===== src/rtl/lcd_pkg.sv =====
// -----------------------------------------------------------------------------
// lcd_pkg
//   Shared types and constants for the HD44780 LCD bus controller:
//     - lcd_state_e : controller FSM states
//     - lcd_cmd_t   : one bus write (register select + data byte)
//     - bit positions of the fields inside the LSU LCD I/O register
//     - INIT_ROM    : 8-bit mode init sequence issued after power-up
//     - is_long_cmd : selects the long execution wait (clear / return home)
// -----------------------------------------------------------------------------
package lcd_pkg;

  localparam int TIMER_W = 20;

  localparam int LCD_ON_BIT  = 31;
  localparam int LCD_REQ_BIT = 30;
  localparam int LCD_RS_BIT  = 9;

  typedef enum logic [2:0] {
    PWRUP,
    IDLE,
    SETUP,
    EN_HI,
    HOLD,
    WAIT
  } lcd_state_e;

  typedef struct packed {
    logic       rs;
    logic [7:0] data;
  } lcd_cmd_t;

  // Function set 8-bit/2-line, display on, clear, entry mode increment.
  localparam int INIT_LEN = 4;
  localparam logic [7:0] INIT_ROM [INIT_LEN] = '{8'h38, 8'h0C, 8'h01, 8'h06};

  // Clear display (0x01) and return home (0x02/0x03) need the long wait.
  function automatic logic is_long_cmd(input logic rs, input logic [7:0] data);
    return !rs && (data inside {8'h01, 8'h02, 8'h03});
  endfunction

endpackage


===== src/rtl/lcd_timer.sv =====
// -----------------------------------------------------------------------------
// lcd_timer
//   Zero-based down counter shared by every controller state. Loading T-1
//   keeps the caller in its state for exactly T cycles: o_done is high in the
//   last of them, and the counter rests at zero until reloaded.
// Ports
//   i_clk    clock
//   i_reset  asynchronous active-high reset (counter := RST_VAL)
//   i_load   load i_val this cycle
//   i_val    reload value (cycles - 1)
//   o_done   counter is zero
// -----------------------------------------------------------------------------
module lcd_timer
  import lcd_pkg::*;
#(
  parameter logic [TIMER_W-1:0] RST_VAL = '0
) (
  input  logic               i_clk,
  input  logic               i_reset,
  input  logic               i_load,
  input  logic [TIMER_W-1:0] i_val,
  output logic               o_done
);

  logic [TIMER_W-1:0] count;

  // NOTE: sequential state is written with non-blocking assignments only, so
  // every register samples the values present before the clock edge.
  always_ff @(posedge i_clk or posedge i_reset) begin
    if (i_reset) begin
      count <= RST_VAL;
    end else if (i_load) begin
      count <= i_val;
    end else if (count != '0) begin
      count <= count - 1'b1;
    end
  end

  assign o_done = (count == '0);

endmodule


===== src/rtl/lcd_ctrl.sv =====
// -----------------------------------------------------------------------------
// lcd_ctrl
//   Turns writes to the LSU LCD I/O register into HD44780 bus writes with the
//   controller timing enforced in hardware. After reset it waits for the panel
//   to power up, runs the 8-bit init sequence, then issues one bus write per
//   toggle of the REQ bit. One request can be held while a write is in flight;
//   further requests are dropped and flagged on o_ovf.
// Ports
//   i_clk       clock
//   i_reset     asynchronous active-high reset
//   i_io_lcd    [31] ON, [30] REQ toggle, [9] RS, [7:0] DATA
//   o_lcd_on    registered copy of i_io_lcd[31]
//   o_lcd_en    HD44780 E strobe
//   o_lcd_rs    register select (0 command, 1 data)
//   o_lcd_rw    always 0 (write only)
//   o_lcd_data  data bus
//   o_busy      controller not idle, or a request is held
//   o_ovf       sticky: a request was dropped
// -----------------------------------------------------------------------------
module lcd_ctrl
  import lcd_pkg::*;
#(
  parameter int unsigned T_PWRUP_CYC = 750000,
  parameter int unsigned T_AS_CYC    = 2,
  parameter int unsigned T_EN_CYC    = 12,
  parameter int unsigned T_AH_CYC    = 2,
  parameter int unsigned T_CMD_CYC   = 2000,
  parameter int unsigned T_CLR_CYC   = 82000
) (
  input  logic        i_clk,
  input  logic        i_reset,
  input  logic [31:0] i_io_lcd,
  output logic        o_lcd_on,
  output logic        o_lcd_en,
  output logic        o_lcd_rs,
  output logic        o_lcd_rw,
  output logic [7:0]  o_lcd_data,
  output logic        o_busy,
  output logic        o_ovf
);

  // Timer reload values: a state lasting T cycles loads T-1.
  localparam logic [TIMER_W-1:0] LD_PWRUP = TIMER_W'(T_PWRUP_CYC - 1);
  localparam logic [TIMER_W-1:0] LD_AS    = TIMER_W'(T_AS_CYC - 1);
  localparam logic [TIMER_W-1:0] LD_EN    = TIMER_W'(T_EN_CYC - 1);
  localparam logic [TIMER_W-1:0] LD_AH    = TIMER_W'(T_AH_CYC - 1);
  localparam logic [TIMER_W-1:0] LD_CMD   = TIMER_W'(T_CMD_CYC - 1);
  localparam logic [TIMER_W-1:0] LD_CLR   = TIMER_W'(T_CLR_CYC - 1);

  lcd_state_e         state_q, state_d;
  logic               req_q;
  lcd_cmd_t           cur_q, cur_d;
  lcd_cmd_t           pend_q, pend_d;
  logic               pend_valid_q, pend_valid_d;
  logic [2:0]         init_idx_q, init_idx_d;
  logic               ovf_q, ovf_d;
  logic               en_q, en_d;
  logic               busy_q, busy_d;
  logic               lcd_on_q;

  logic               tmr_load;
  logic [TIMER_W-1:0] tmr_val;
  logic               tmr_done;

  logic               req_evt;
  lcd_cmd_t           evt_cmd;
  logic               take_pend;
  logic               direct;

  // Only ON, REQ, RS and DATA are meaningful in the I/O register.
  logic unused_io;
  assign unused_io = ^{i_io_lcd[29:10], i_io_lcd[8]};

  assign req_evt = i_io_lcd[LCD_REQ_BIT] ^ req_q;
  assign evt_cmd = '{rs: i_io_lcd[LCD_RS_BIT], data: i_io_lcd[7:0]};

  lcd_timer #(
    .RST_VAL (LD_PWRUP)
  ) u_timer (
    .i_clk   (i_clk),
    .i_reset (i_reset),
    .i_load  (tmr_load),
    .i_val   (tmr_val),
    .o_done  (tmr_done)
  );

  // State and datapath registers. Outputs are registered so the LCD pins
  // never see decode glitches, and reset drops them all at once.
  always_ff @(posedge i_clk or posedge i_reset) begin
    if (i_reset) begin
      state_q      <= PWRUP;
      req_q        <= 1'b0;
      cur_q        <= '0;
      pend_q       <= '0;
      pend_valid_q <= 1'b0;
      init_idx_q   <= '0;
      ovf_q        <= 1'b0;
      en_q         <= 1'b0;
      busy_q       <= 1'b0;
      lcd_on_q     <= 1'b0;
    end else begin
      state_q      <= state_d;
      req_q        <= i_io_lcd[LCD_REQ_BIT];
      cur_q        <= cur_d;
      pend_q       <= pend_d;
      pend_valid_q <= pend_valid_d;
      init_idx_q   <= init_idx_d;
      ovf_q        <= ovf_d;
      en_q         <= en_d;
      busy_q       <= busy_d;
      lcd_on_q     <= i_io_lcd[LCD_ON_BIT];
    end
  end

  // Next state, timer reloads, command selection and pending buffer.
  always_comb begin
    // NOTE: every variable gets a default before the case so no path leaves
    // it unassigned, which would otherwise infer a latch.
    state_d    = state_q;
    cur_d      = cur_q;
    init_idx_d = init_idx_q;
    tmr_load   = 1'b0;
    tmr_val    = '0;
    take_pend  = 1'b0;
    direct     = 1'b0;

    unique case (state_q)
      PWRUP: begin
        if (tmr_done) begin
          state_d    = SETUP;
          cur_d      = '{rs: 1'b0, data: INIT_ROM[0]};
          init_idx_d = 3'd1;
          tmr_load   = 1'b1;
          tmr_val    = LD_AS;
        end
      end
      IDLE: begin
        if (pend_valid_q) begin
          state_d   = SETUP;
          cur_d     = pend_q;
          take_pend = 1'b1;
          tmr_load  = 1'b1;
          tmr_val   = LD_AS;
        end else if (req_evt) begin
          state_d  = SETUP;
          cur_d    = evt_cmd;
          direct   = 1'b1;
          tmr_load = 1'b1;
          tmr_val  = LD_AS;
        end
      end
      SETUP: begin
        if (tmr_done) begin
          state_d  = EN_HI;
          tmr_load = 1'b1;
          tmr_val  = LD_EN;
        end
      end
      EN_HI: begin
        if (tmr_done) begin
          state_d  = HOLD;
          tmr_load = 1'b1;
          tmr_val  = LD_AH;
        end
      end
      HOLD: begin
        if (tmr_done) begin
          state_d  = WAIT;
          tmr_load = 1'b1;
          tmr_val  = is_long_cmd(cur_q.rs, cur_q.data) ? LD_CLR : LD_CMD;
        end
      end
      WAIT: begin
        if (tmr_done) begin
          if (init_idx_q < 3'(INIT_LEN)) begin
            state_d    = SETUP;
            cur_d      = '{rs: 1'b0, data: INIT_ROM[init_idx_q[1:0]]};
            init_idx_d = init_idx_q + 3'd1;
            tmr_load   = 1'b1;
            tmr_val    = LD_AS;
          end else if (pend_valid_q) begin
            state_d   = SETUP;
            cur_d     = pend_q;
            take_pend = 1'b1;
            tmr_load  = 1'b1;
            tmr_val   = LD_AS;
          end else begin
            state_d = IDLE;
          end
        end
      end
      default: begin
        state_d  = PWRUP;
        tmr_load = 1'b1;
        tmr_val  = LD_PWRUP;
      end
    endcase

    // A request not consumed directly goes to the pending slot. Draining
    // the slot this cycle frees it for a request arriving on the same edge.
    pend_valid_d = pend_valid_q & ~take_pend;
    pend_d       = pend_q;
    ovf_d        = ovf_q;
    if (req_evt && !direct) begin
      if (!pend_valid_d) begin
        pend_valid_d = 1'b1;
        pend_d       = evt_cmd;
      end else begin
        ovf_d = 1'b1;
      end
    end
  end

  // Output decode from the next state, registered alongside it.
  always_comb begin
    en_d   = (state_d == EN_HI);
    busy_d = (state_d != IDLE) || pend_valid_d;
  end

  assign o_lcd_on   = lcd_on_q;
  assign o_lcd_en   = en_q;
  assign o_lcd_rs   = cur_q.rs;
  assign o_lcd_rw   = 1'b0;
  assign o_lcd_data = cur_q.data;
  assign o_busy     = busy_q;
  assign o_ovf      = ovf_q;

endmodule

===== config.mk =====
export PLATFORM = asap7
export DESIGN_NAME = lcd_ctrl
export DESIGN_NICKNAME = d
export VERILOG_FILES = /design/src/rtl/lcd_pkg.sv /design/src/rtl/lcd_timer.sv /design/src/rtl/lcd_ctrl.sv
export SDC_FILE = /design/constraint.sdc
export NUM_CORES = 1
export LEC_CHECK = 0
export BUFFER_PORTS_ARGS = -buffer_cell BUFx2_ASAP7_75t_R
export CAP_MARGIN = 10
export CELL_PAD_IN_SITES_DETAIL_PLACEMENT = 0
export CELL_PAD_IN_SITES_GLOBAL_PLACEMENT = 1
export CORE_ASPECT_RATIO = 1.2
export CORE_MARGIN = 1
export CORE_UTILIZATION = 40
export CORNER = TC
export DETAILED_ROUTE_END_ITERATION = 7
export PLACE_DENSITY = 0.81
export SYNTH_ARGS = -nofsm -noshare
export SYNTH_HDL_FRONTEND = slang
export SYNTH_SLANG_ARGS = --single-unit

===== constraint.sdc =====
# times in ps, capacitances in fF
create_clock -name i_clk -period 310 [get_ports i_clk]
set_clock_uncertainty 10 [all_clocks]
set_input_delay 62 -clock i_clk [delete_from_list [all_inputs] [get_ports i_clk]]
set_output_delay 62 -clock i_clk [all_outputs]
set_load 10 [all_outputs]

### Word-level counts from Yosys, hierarchy flattened

Index checks and enable logic that the tools add are counted.

| word-level totals | value |
|---|---|
| bits in registers | 50 |
| input port bits | 34 |
| output and inout port bits | 14 |
| word-level logic and storage cells | 104 |

| operators by class | value |
|---|---|
| add/sub/neg operators | 2 |
| $lt $le $gt $ge | 2 |
| equal/unequal tests | 15 |
| multiplexer cells | 49 |
| bitwise logic cells | 5 |
| reductions and logical operators | 18 |

Operators by type and width:

| cell | number |
|---|---|
| one-hot mux 20 bit (5 select lines) | 1 |
| 2-to-1 mux 9 bit | 6 |
| 2-to-1 mux 20 bit | 2 |
| 2-to-1 mux 17 bit | 2 |
| 2-to-1 mux 3 bit | 10 |
| one-hot mux 9 bit (3 select lines) | 1 |
| logical NOT 20 bit | 1 |
| nonzero test 20 bit | 1 |
| subtractor 20 x 1 -> 20 bit, second input constant | 1 |
| one-hot mux 3 bit (6 select lines) | 1 |
| 2-to-1 mux 1 bit | 17 |
| binary-select mux 8 bit (select 2 bit) | 1 |
| equality test 8 x 2 -> 1 bit, second input constant | 2 |
| 2-to-1 mux 8 bit | 2 |
| equality test 3 x 2 -> 1 bit, second input constant | 3 |
| equality test 8 x 1 -> 1 bit, second input constant | 1 |
| equality test 3 bit, second input constant | 2 |
| != test 2 bit, second input constant | 3 |
| != test 3 bit, second input constant | 2 |
| one-hot mux 3 bit (2 select lines) | 1 |
| nonzero test 3 bit | 2 |
| AND reduction 5 bit | 1 |
| 2-to-1 mux 2 bit | 2 |
| 2-to-1 mux 4 bit | 1 |
| other kinds (20) | 25 |

### Logic depth before layout (Yosys ltp)

Gate-level depths: netlist of run 1.

| logic depth | value |
|---|---|
| depth in word-level cells | 8 |
| gate-level depth with buffers | 9 |
| gate-level depth less buffers | 6 |

### Cells and area by module

Synthesis of run 1 repeated with hierarchy kept, for this count alone.

| second synthesis, totals | value |
|---|---|
| cells, all modules | 318 |
| area total of the unflattened synthesis | 45.854 sq um |

Modules (own cells, without submodules):

| module | times used | cells an instance | area each (sq um) | seq. area each (sq um) |
|---|---|---|---|---|
| lcd_ctrl | 1 | 204 | 26.856 | 11.372 |
| lcd_timer | 1 | 114 | 18.998 | 7.582 |

### Worst setup path after synthesis of run 1

OpenSTA, ideal clock, no wires.

| timing path | value |
|---|---|
| path type | reg2reg |
| start point | reg u_timer.count[10] |
| end point | reg u_timer.count[9] |
| library setup time | 18.8 ps |
| arrival | 301.2 ps |
| required time | 281.2 ps |
| path slack | -20.0 ps |
| cell stages (with the launch flop) | 9 |
| buffers on the path | 2 |
| period minus slack after synthesis | 330.0 ps |
| cell sequence | DFFASRHQNx1 AND4x1 AND3x2 AO32x1 AOI211x1 BUFx6f NAND2x2 BUFx6f OA21x2 |

| on the way | value |
|---|---|
| word-level cells in the longest chain between the ends | 4 |
| elaborated cells between the ends (all ways) | 9 |
| classes of those cells | 6 x mux; 3 x reduce/logical |

Ends and longest elaborated chain:

| element | line | source |
|---|---|---|
| start: declaration | lcd_timer.sv:25 | `logic [TIMER_W-1:0] count;` |
| start signal: assignment | lcd_timer.sv:33 | `count <= i_val;` |
| start signal: assignment | lcd_timer.sv:35 | `count <= count - 1'b1;` |
| logical NOT 20 bit | lcd_timer.sv:39 | `assign o_done = (count == '0);` |
| 2-to-1 mux 17 bit (tied with other cells) | lcd_ctrl.sv:167 | `if (tmr_done) begin` |
| one-hot mux 20 bit (5 select lines) / one-hot mux 1 bit (3 select lines) (equally long branches) | lcd_ctrl.sv:127 | `unique case (state_q)` |
| 2-to-1 mux 20 bit / nonzero test 2 bit (equally long branches) | - |  |

Several ways; a longest one is shown, not always the timed one.
A chain may end at the register's enable or synchronous reset.

### Worst setup path in the final report of run 1

| timing path | value |
|---|---|
| start point | reg u_timer.count[2] |
| end point | reg u_timer.count[17] |

| on the way | value |
|---|---|
| word-level cells in the longest chain between the ends | 4 |
| elaborated cells between the ends (all ways) | 9 |
| classes of those cells | 1 x add/sub; 5 x mux; 3 x reduce/logical |

Ends and longest elaborated chain:

| element |
|---|
| branches (longest 4 deep; another with subtractor 20 x 1 -> 20 bit) |

Parallel ways; which one is timed is not known. The select of a mux whose other input is x is not followed.

==> flow_metrics.tcl, run 1 <==
set metrics [dict create \
    path_buf_inv 1 \
    sw_frac_of_total 0.284 \
    drc 0 \
    clk_transition_reported_paths_ps 29 \
    p_comb_frac 0.135 \
    ys_types 37 \
    die_y_um 13.4 \
    m4_usage 0.0162 \
    core_um2 104 \
    slowest_delay_ps 67 \
    numCtsBuffers 5 \
    drv_slew 0 \
    synth_area_per_cell_um2 0.146 \
    start_util 0.414 \
    ys_ff_latch 50 \
    period_share 1.01 \
    dieArea_um2 153 \
    p_leak_uw 0.0578 \
    startpoint_type "flip-flop" \
    violations "setup timing" \
    hold_violations 0 \
    seq_area_frac_synth 0.440 \
    dr.first_iter.drc_count 89 \
    nets 468 \
    dpl_cell_area_um2 52.9 \
    track_usage 0.0710 \
    intPower_uw 233 \
    yosysWarnings 1 \
    crit_path_top_delay_cell "DFFASRHQNx1" \
    top_usage_layer "M3" \
    grt_pass1_wl_um 1420 \
    clk_path_buf_depth 2 \
    tightestPinTransition_ps 117 \
    fp-row-count 41 \
    cp_common_cell "AND5x2" \
    cp-end-kind "flip-flop" \
    vdd_ir_drop_max_uv 1930 \
    relSlewSlack 0.635 \
    area_delta_synth_final_pct 31.6 \
    run_status "finished with violations" \
    ios 48 \
    netlist_area_um2 43.1 \
    drt-total-wl_um 890 \
    globalRoutem2Util 0.147 \
    grt_pass1_vias 3034 \
    avgViaCountPerCell 6.33 \
    crit_arrival_ps 359 \
    final_common_cell "BUFx3" \
    port_buffers 25 \
    crit_type "flip-flop to flip-flop" \
    wire_per_inst_um 1.72 \
    worst-path-max-fanout 4 \
    htreeDepth 2 \
    clkPwrFrac 0.356 \
    finalSetupTns_ps -2.08 \
    ant_nets 0 \
    maxCapViolCount 0 \
    reg2reg_from "u_timer.count[2]" \
    switching_power_uw 92.5 \
    setup_viol 1 \
    netlist_top_cells_area "DFFASRHQNx1, OA21x2, NAND2x1" \
    yosysTopAreaCell "DFFASRHQNx1" \
    chipWidth_um 11.5 \
    antenna_cells 0 \
    cts_tree "done" \
    rsz0062_at_grt "yes" \
    mostFrequentLayoutCells "BUFx3, DFFASRHQNx1, TIEHIx1" \
    cp_top_family "simple AND/OR/NAND/NOR gates" \
    vias 3273 \
    cts_sinks 50 \
    cts-root-buf "BUFx4" \
    synthCells 295 \
    p_seq_frac 0.509 \
    cp-startpoint "u_timer.count[2]" \
    use_m3 0.159 \
    worstHoldStart "i_io_lcd[31]" \
    hold_path.class "primary input to flip-flop" \
    finalInstanceArea_um2 56.7 \
    period_minus_slack_ps 312 \
    worst_slack_ps -2.08 \
    dpl.hpwl_um 647 \
    synth.top_cell.area_share 0.440 \
    drive_above_1_share 0.446 \
    dr.pass1.iters 3 \
    clk_latency_ps 59 \
    fillers 551 \
    gp_congestion 0.561 \
    grt_overflow_total 0 \
    worstPathCellList "AND5x2, AND4x2, BUFx6f, AND5x2, XNOR2x2, AO21x1, AND2x2" \
    required_ps 357 \
    grt_max_degree 31 \
    max_freq_mhz 3200 \
    p_per_area_nw_per_um2 5740 \
]
==> metrics by stage <==
step | std cells | power (uW) | utilization | hold WS [ps] | worst slack (ps)
6_report | 517 | 325 | 0.545 | 7.13 | -2.08
5_1_grt | 517 | 335 | 0.545 | 4.44 | -7.33
4_1_cts | 511 | 328 | 0.534 | 6.31 | -1.68
3_5_place_dp | 492 | 214 | 0.509 | 46.1 | -22.7
3_3_place_gp | 492 | 213 | 0.509 | 45.8 | -20.6
2_1_floorplan | 344 | 204 | - | 41.6 | -15.5
==> cells by family (layout without fill, tap and decap cells) <==
logic type / after synthesis / count (layout) / share of synthesized area
compound gates: 87 / 89 / 0.217
xor+xnor: 13 / 13 / 0.0484
buf+inv: 42 / 130 / 0.0667
flops: 50 / 50 / 0.440
other cells: 2 / 51 / 0.00203
simple gates: 101 / 102 / 0.226
==> timing repair <==
action | CTS | global route
pin swaps | 6 | 10
cloned | 3 | 2
resized for setup | 9 | 12
setup buffers | 6 | 4
setup endpoints to repair | 31 | 34
hold buffers | 2 | 0
endpoints found under the hold margin | 2 | 0
==> power groups by stage <==
stage               Clock (uW)  Combinational [uW]  Sequential [uW]
floorplan                    0                34.7              169
global placement             0                43.0              170
detailed placement           0                43.4              170
CTS                        118                44.1              165
global route               123                46.1              166
finish                     116                44.1              165
==> cell usage after synthesis <==
| library cell | instances |
|---|---|
| AND3x1 | 21 |
| XNOR2x2 | 12 |
| INVx1 | 27 |
| OA222x2 | 2 |
| OA21x2 | 27 |
| OR4x1 | 3 |
| NAND2x1 | 23 |
| TIEHIx1 | 1 |
| OAI21x1 | 7 |
| OR4x2 | 2 |
| BUFx3 | 4 |
| TIELOx1 | 1 |
| AOI22x1 | 1 |
| AND5x2 | 1 |
| AO22x2 | 1 |
| OR3x1 | 5 |
| NOR2x1 | 3 |
| AND5x1 | 3 |
| OR2x2 | 2 |
| AND4x2 | 3 |
| AND4x1 | 10 |
| AO21x1 | 22 |
| BUFx8 | 2 |
| OA211x2 | 6 |
| AOI21x1 | 17 |
| AND3x2 | 1 |
| DFFASRHQNx1 | 50 |
| NAND2x2 | 1 |
| XOR2x2 | 1 |
| AO21x2 | 1 |
| NAND3x1 | 3 |
| BUFx2 | 4 |
| AND2x2 | 20 |
| INVx6 | 1 |
| BUFx6f | 4 |
| AO32x1 | 2 |
| AOI211x1 | 1 |
==> layout make-up <==
type	instances	area, um^2	area share
clock buffer	8	0.962	0.0170
tap	82	2.39	0.0422
tie	51	2.23	0.0393
inverter	28	1.33	0.0234
timing repair buffer	94	8.59	0.151
multi-input combinational	204	22.2	0.392
sequential	50	19.0	0.334
==> layer usage <==
layer | wire, um | part of all wire
M2 | 320 | 0.36
M3 | 494 | 0.56
M4 | 51 | 0.057
M5 | 23 | 0.026
M6 | 0 | 0
M7 | 0 | 0
==> worst paths after layout <==
| path | endpoint | slack (ps) | depth (start not counted) |
|---|---|---|---|
| max | u_timer.count[17] | -2 | 7 |
| min | o_lcd_on | 7 | 2 |
| max reg2reg | u_timer.count[17] | -2 | 7 |
| min reg2reg | o_ovf | 45 | 1 |
| max in group asynchronous | o_busy | 188 | 3 |
| min in group asynchronous | u_timer.count[15] | 12 | 2 |
==> state kept, by name (all words and copies together), names as in the netlist <==
signal         count
o_lcd_on           1
u_timer.count     20
o_busy             1
pend_q             9
o_ovf              1
o_lcd_rs           1
state_q            3
pend_valid_q       1
init_idx_q         3
o_lcd_en           1
o_lcd_data         8
req_q              1
No activity file was read; power rests on OpenSTA's default activity.
==> run 2: changes to the inputs <==
==> constraint.sdc (replaced) <==
# times in ps, capacitances in fF
create_clock -name i_clk -period 310 [get_ports i_clk]
set_clock_uncertainty 10 [all_clocks]
set_input_delay 0 -clock i_clk [delete_from_list [all_inputs] [get_ports i_clk]]
set_output_delay 0 -clock i_clk [all_outputs]
set_load 10 [all_outputs]
==> flow_metrics.tcl, run 2 (synthesis results as in run 1) <==
set metrics [dict create \
    p_comb_frac 0.157 \
    dr.pass1.iters 4 \
    crit_type "flip-flop to flip-flop" \
    period_share 0.992 \
    dpl_cell_area_um2 52.3 \
    start_util 0.414 \
    final_util 0.570 \
    cts_tree "done" \
    largest_register_ffs 20 \
    intPower_uw 239 \
    gp_congestion 0.527 \
    regMostFlops "u_timer.count" \
    p_seq_frac 0.496 \
    clk_latency_ps 59 \
    clk_path_buf_depth 2 \
    worst-path-max-fanout 17 \
    ios 48 \
    numCtsBuffers 5 \
    mostFrequentLayoutCells "BUFx2, BUFx3, DFFASRHQNx1, TIEHIx1, OA21x2" \
    relSlewSlack 0.705 \
    startpoint_type "flip-flop" \
    p_per_area_nw_per_um2 5630 \
    sw_frac_of_total 0.284 \
    fp-row-count 41 \
    finalInstanceArea_um2 59.2 \
    finalSetupTns_ps 0 \
    drc 0 \
    final_cells 555 \
    p_leak_uw 0.0594 \
    period_minus_slack_ps 308 \
    dpl.hpwl_um 661 \
    rsz0062_at_grt "yes" \
    grt_overflow_total 0 \
    drive_above_1_share 0.488 \
    hold_violations 0 \
    vdd_ir_drop_max_uv 1960 \
    htreeDepth 2 \
    maxCapViolCount 0 \
    setup_viol 0 \
    clk_transition_reported_paths_ps 27 \
    drt-total-wl_um 962 \
    vias 3449 \
    grt_pass1_vias 3300 \
    area_delta_synth_final_pct 37.5 \
    max_freq_mhz 3250 \
    grt_max_degree 27 \
    run_status "finished, final reports clean" \
    ant_nets 0 \
    switching_power_uw 94.8 \
    clkPwrFrac 0.347 \
    dieArea_um2 153 \
    core_um2 104 \
    wl_m3_um 531 \
    final_common_cell "BUFx2" \
    cts_sinks 50 \
    cp-end-kind "flip-flop" \
    avgViaCountPerCell 6.21 \
    antenna_cells 0 \
    chipWidth_um 11.5 \
    wire_per_inst_um 1.73 \
    die_y_um 13.4 \
    tightestPinTransition_ps 94.3 \
    crit_arrival_ps 352 \
    hold_path.class "primary input to flip-flop" \
    drv_slew 0 \
    grt_pass1_wl_um 1560 \
    port_buffers 25 \
    m2_length_um 338 \
    nets 506 \
    track_usage 0.0780 \
    required_ps 355 \
    m4_length_um 65 \
    dr.first_iter.drc_count 68 \
    cts-root-buf "BUFx4" \
    dpl.cell_count 485 \
]
run 2: changes by cell type in the layout (fill, tap and decap cells not counted), sizes merged:
cell / before / now
BUF: 102 / 140
run 2: layout make-up:
cell class,instances,area [um^2]
fill,584,44.8
tap,82,2.39
sequential,50,19.0
inverter,28,1.31
clock buffer,8,0.962
multi-input combinational,204,22.3
timing repair buffer,132,11.1
tie,51,2.23
run 2: repair_timing:
item                                    CTS  global route
endpoints found under the setup margin   29            34
resized for setup                        11             6
setup buffers                             8             8
hold buffers                             41             0
pin swaps                                 8            10
endpoints found under the hold margin    45             0
gates cloned                              3             2
run 2: per-layer routing:
metal,up-vias,global-route usage,share of wire
M1,1334,-,-
M2,1922,0.163,0.35
M3,162,0.177,0.55
M4,31,0.0139,0.068
M5,0,0.0232,0.027
M6,0,0,0
M7,-,0,0
run 2: worst paths after layout:
check / start / to / slack [ps] / cells past startpoint
worst max-delay path: u_timer.count[10] / u_timer.count[1] / 2 / 8
worst min-delay path: i_io_lcd[4] / pend_q[4] / 4 / 5
worst max register to register: u_timer.count[10] / u_timer.count[1] / 2 / 8
worst min register to register: o_ovf / o_ovf / 45 / 1
max in group asynchronous: i_reset / state_q[2] / 201 / 6
min in group asynchronous: i_reset / u_timer.count[12] / 6 / 5
run 2: power by group through the flow:
stage | Combinational [uW] | Sequential [uW] | Clock [uW]
floorplan | 34.7 | 169 | 0
global placement | 42.8 | 170 | 0
detailed placement | 43.2 | 170 | 0
CTS | 52.1 | 165 | 118
global route | 55.1 | 166 | 122
finish | 52.4 | 166 | 116
run 2: critical path: stages (launching register included):
cell,delay [ps]
DFFASRHQNx1,64
AND4x2,44
AND5x2,48
AND3x1,29
AOI211x1,13
BUFx6f,28
BUFx12f,22
AO21x1,23
AO21x1,20
run 2: metrics by stage:
step	power (uW)	hold slack, ps	worst slack (ps)
after CTS	335	2.28	0.489
final	334	4.26	2.41
after global routing	343	4.48	-6.54
after detailed placement	213	-4.39	-21.6
after floorplan	204	-20.4	-15.5
after global placement	213	-4.47	-17.3
==> run 3: changes to the inputs <==
- CORE_MARGIN: 1 -> unset
- CORE_UTILIZATION: 40 -> 42
- PLACE_DENSITY: 0.81 -> 0.84
- RECOVER_POWER: unset -> 100
==> flow_metrics.tcl, run 3 (synthesis results as in run 1) <==
set metrics [dict create \
    run_status "finished, final reports clean" \
    numCtsBuffers 5 \
    hold-path-cell-count 5 \
    wire_per_inst_um 1.71 \
    p_per_area_nw_per_um2 5670 \
    hold_violations 0 \
    antenna_cells 0 \
    dpl.hpwl_um 659 \
    period_minus_slack_ps 307 \
    dr.first_iter.drc_count 68 \
    gp_congestion 0.583 \
    maxCapViolCount 0 \
    startpoint_type "flip-flop" \
    vias 3449 \
    grt_overflow_total 0 \
    fp-row-count 40 \
    regMostFlops "u_timer.count" \
    worstPathCellList "AND5x2, AND4x2, BUFx3, AND5x2, XNOR2x2, AO21x1, AND2x2" \
    crit_type "flip-flop to flip-flop" \
    clk_path_buf_depth 2 \
    nets 502 \
    dieArea_um2 147 \
    worstHoldStart "i_io_lcd[5]" \
    path_buf_inv 1 \
    cts-root-buf "BUFx4" \
    max_freq_mhz 3260 \
    clk_latency_ps 58 \
    cp_top_family "simple AND/OR/NAND/NOR gates" \
    cts_tree "done" \
    r2r_cells 7 \
    drt-total-wl_um 937 \
    grt_pass1_wl_um 1500 \
    r2r_end "u_timer.count[17]" \
    clk_transition_reported_paths_ps 27 \
    grt_pass1_vias 3217 \
    tightestPinTransition_ps 164 \
    drv_slew 0 \
    vdd_ir_drop_max_uv 2370 \
    start_util 0.435 \
    period_share 0.991 \
    hold_path.class "primary input to flip-flop" \
    reg2reg_slack_ps 3 \
    final_util 0.590 \
    reg2reg_from "u_timer.count[3]" \
    hold_end "pend_q[5]" \
    die_y_um 13.1 \
    relSlewSlack 0.489 \
    dr.pass1.iters 3 \
    ant_nets 0 \
    htreeDepth 2 \
    p_leak_uw 0.0578 \
    ios 48 \
    crit_path_top_delay_cell "DFFASRHQNx1" \
    port_buffers 25 \
    setup_viol 0 \
    mostFrequentLayoutCells "BUFx2, BUFx3, DFFASRHQNx1, TIEHIx1" \
    slowest_delay_ps 66 \
    area_delta_synth_final_pct 35.8 \
    drive_above_1_share 0.480 \
    final_common_cell "BUFx2" \
    required_ps 356 \
    worst-path-max-fanout 4 \
    core_um2 99.1 \
    cp_common_cell "AND5x2" \
    rsz0062_at_grt "yes" \
    largest_register_ffs 20 \
    cts_sinks 50 \
    track_usage 0.0807 \
    avgViaCountPerCell 6.28 \
    cp-end-kind "flip-flop" \
    grt_max_degree 30 \
    chipWidth_um 11.2 \
    crit_arrival_ps 353 \
    drc 0 \
    finalSetupTns_ps 0 \
]
==> run 3: cell types whose count changed in the layout (fill, tap and decap cells not counted), sizes merged <==
cell / previous run / this run
BUF: 140 / 136
==> run 3: cell type report <==
| cell class | instances | area, um^2 |
|---|---|---|
| tap | 80 | 2.33 |
| clock buffer | 8 | 0.962 |
| timing repair buffer | 128 | 10.6 |
| inverter | 28 | 1.30 |
| tie | 51 | 2.23 |
| fill | 541 | 40.6 |
| multi-input combinational | 204 | 22.2 |
| sequential | 50 | 19.0 |
==> run 3: timing repair <==
item,4_1_cts,5_1_grt
setup buffers,5,8
hold buffers,41,0
hold endpoints to repair,43,0
setup endpoints to repair,35,34
gates resized for setup,4,6
pin swaps,6,9
cloned,2,2
==> run 3: worst min-delay path: stages <==
cell and delay [ps]:
BUFx2 15, BUFx2 17, BUFx2 18, BUFx2 18
OA21x2 22
==> run 3: metal layers <==
| layer | GRT usage | wire length (um) | vias up | part of all wire |
|---|---|---|---|---|
| M7 | 0 | 0 | - | 0 |
| M6 | 0 | 0 | 0 | 0 |
| M5 | 0.0221 | 24 | 0 | 0.026 |
| M4 | 0.0186 | 58 | 24 | 0.062 |
| M3 | 0.179 | 527 | 160 | 0.56 |
| M2 | 0.172 | 327 | 1939 | 0.35 |
| M1 | - | - | 1326 | - |
==> run 3: worst max-delay path by stage <==
stage	to	slack, ps	cells past startpoint	startpoint
finish	u_timer.count[17]	3	7	u_timer.count[3]
global route	u_timer.count[17]	-2	7	u_timer.count[3]
CTS	o_busy	-0.4	7	u_timer.count[0]
detailed placement	u_timer.count[1]	-18	7	u_timer.count[1]
global placement	u_timer.count[17]	-13	7	u_timer.count[1]
floorplan	u_timer.count[9]	-15	9	u_timer.count[0]
==> run 3: per-stage QoR <==
step	hold slack (ps)	power (uW)	setup WS [ps]	instance area (um^2)	cells
finish	4.02	332	2.84	58.5	549
global route	0.750	342	-2.30	58.5	549
CTS	1.93	334	-0.357	57.2	539
detailed placement	-4.51	213	-17.6	52.1	483
global placement	-4.55	212	-12.8	52.1	483
floorplan	-20.4	204	-15.5	45.3	344
==> run 3: report_power, final <==
part / leakage, uW / internal, uW / switching, uW
registers: 0.00899 / 158 / 7.54
clock network: 0.00121 / 56.7 / 58.1
logic: 0.0476 / 23.6 / 27.9
total: 0.0578 / 238 / 93.5
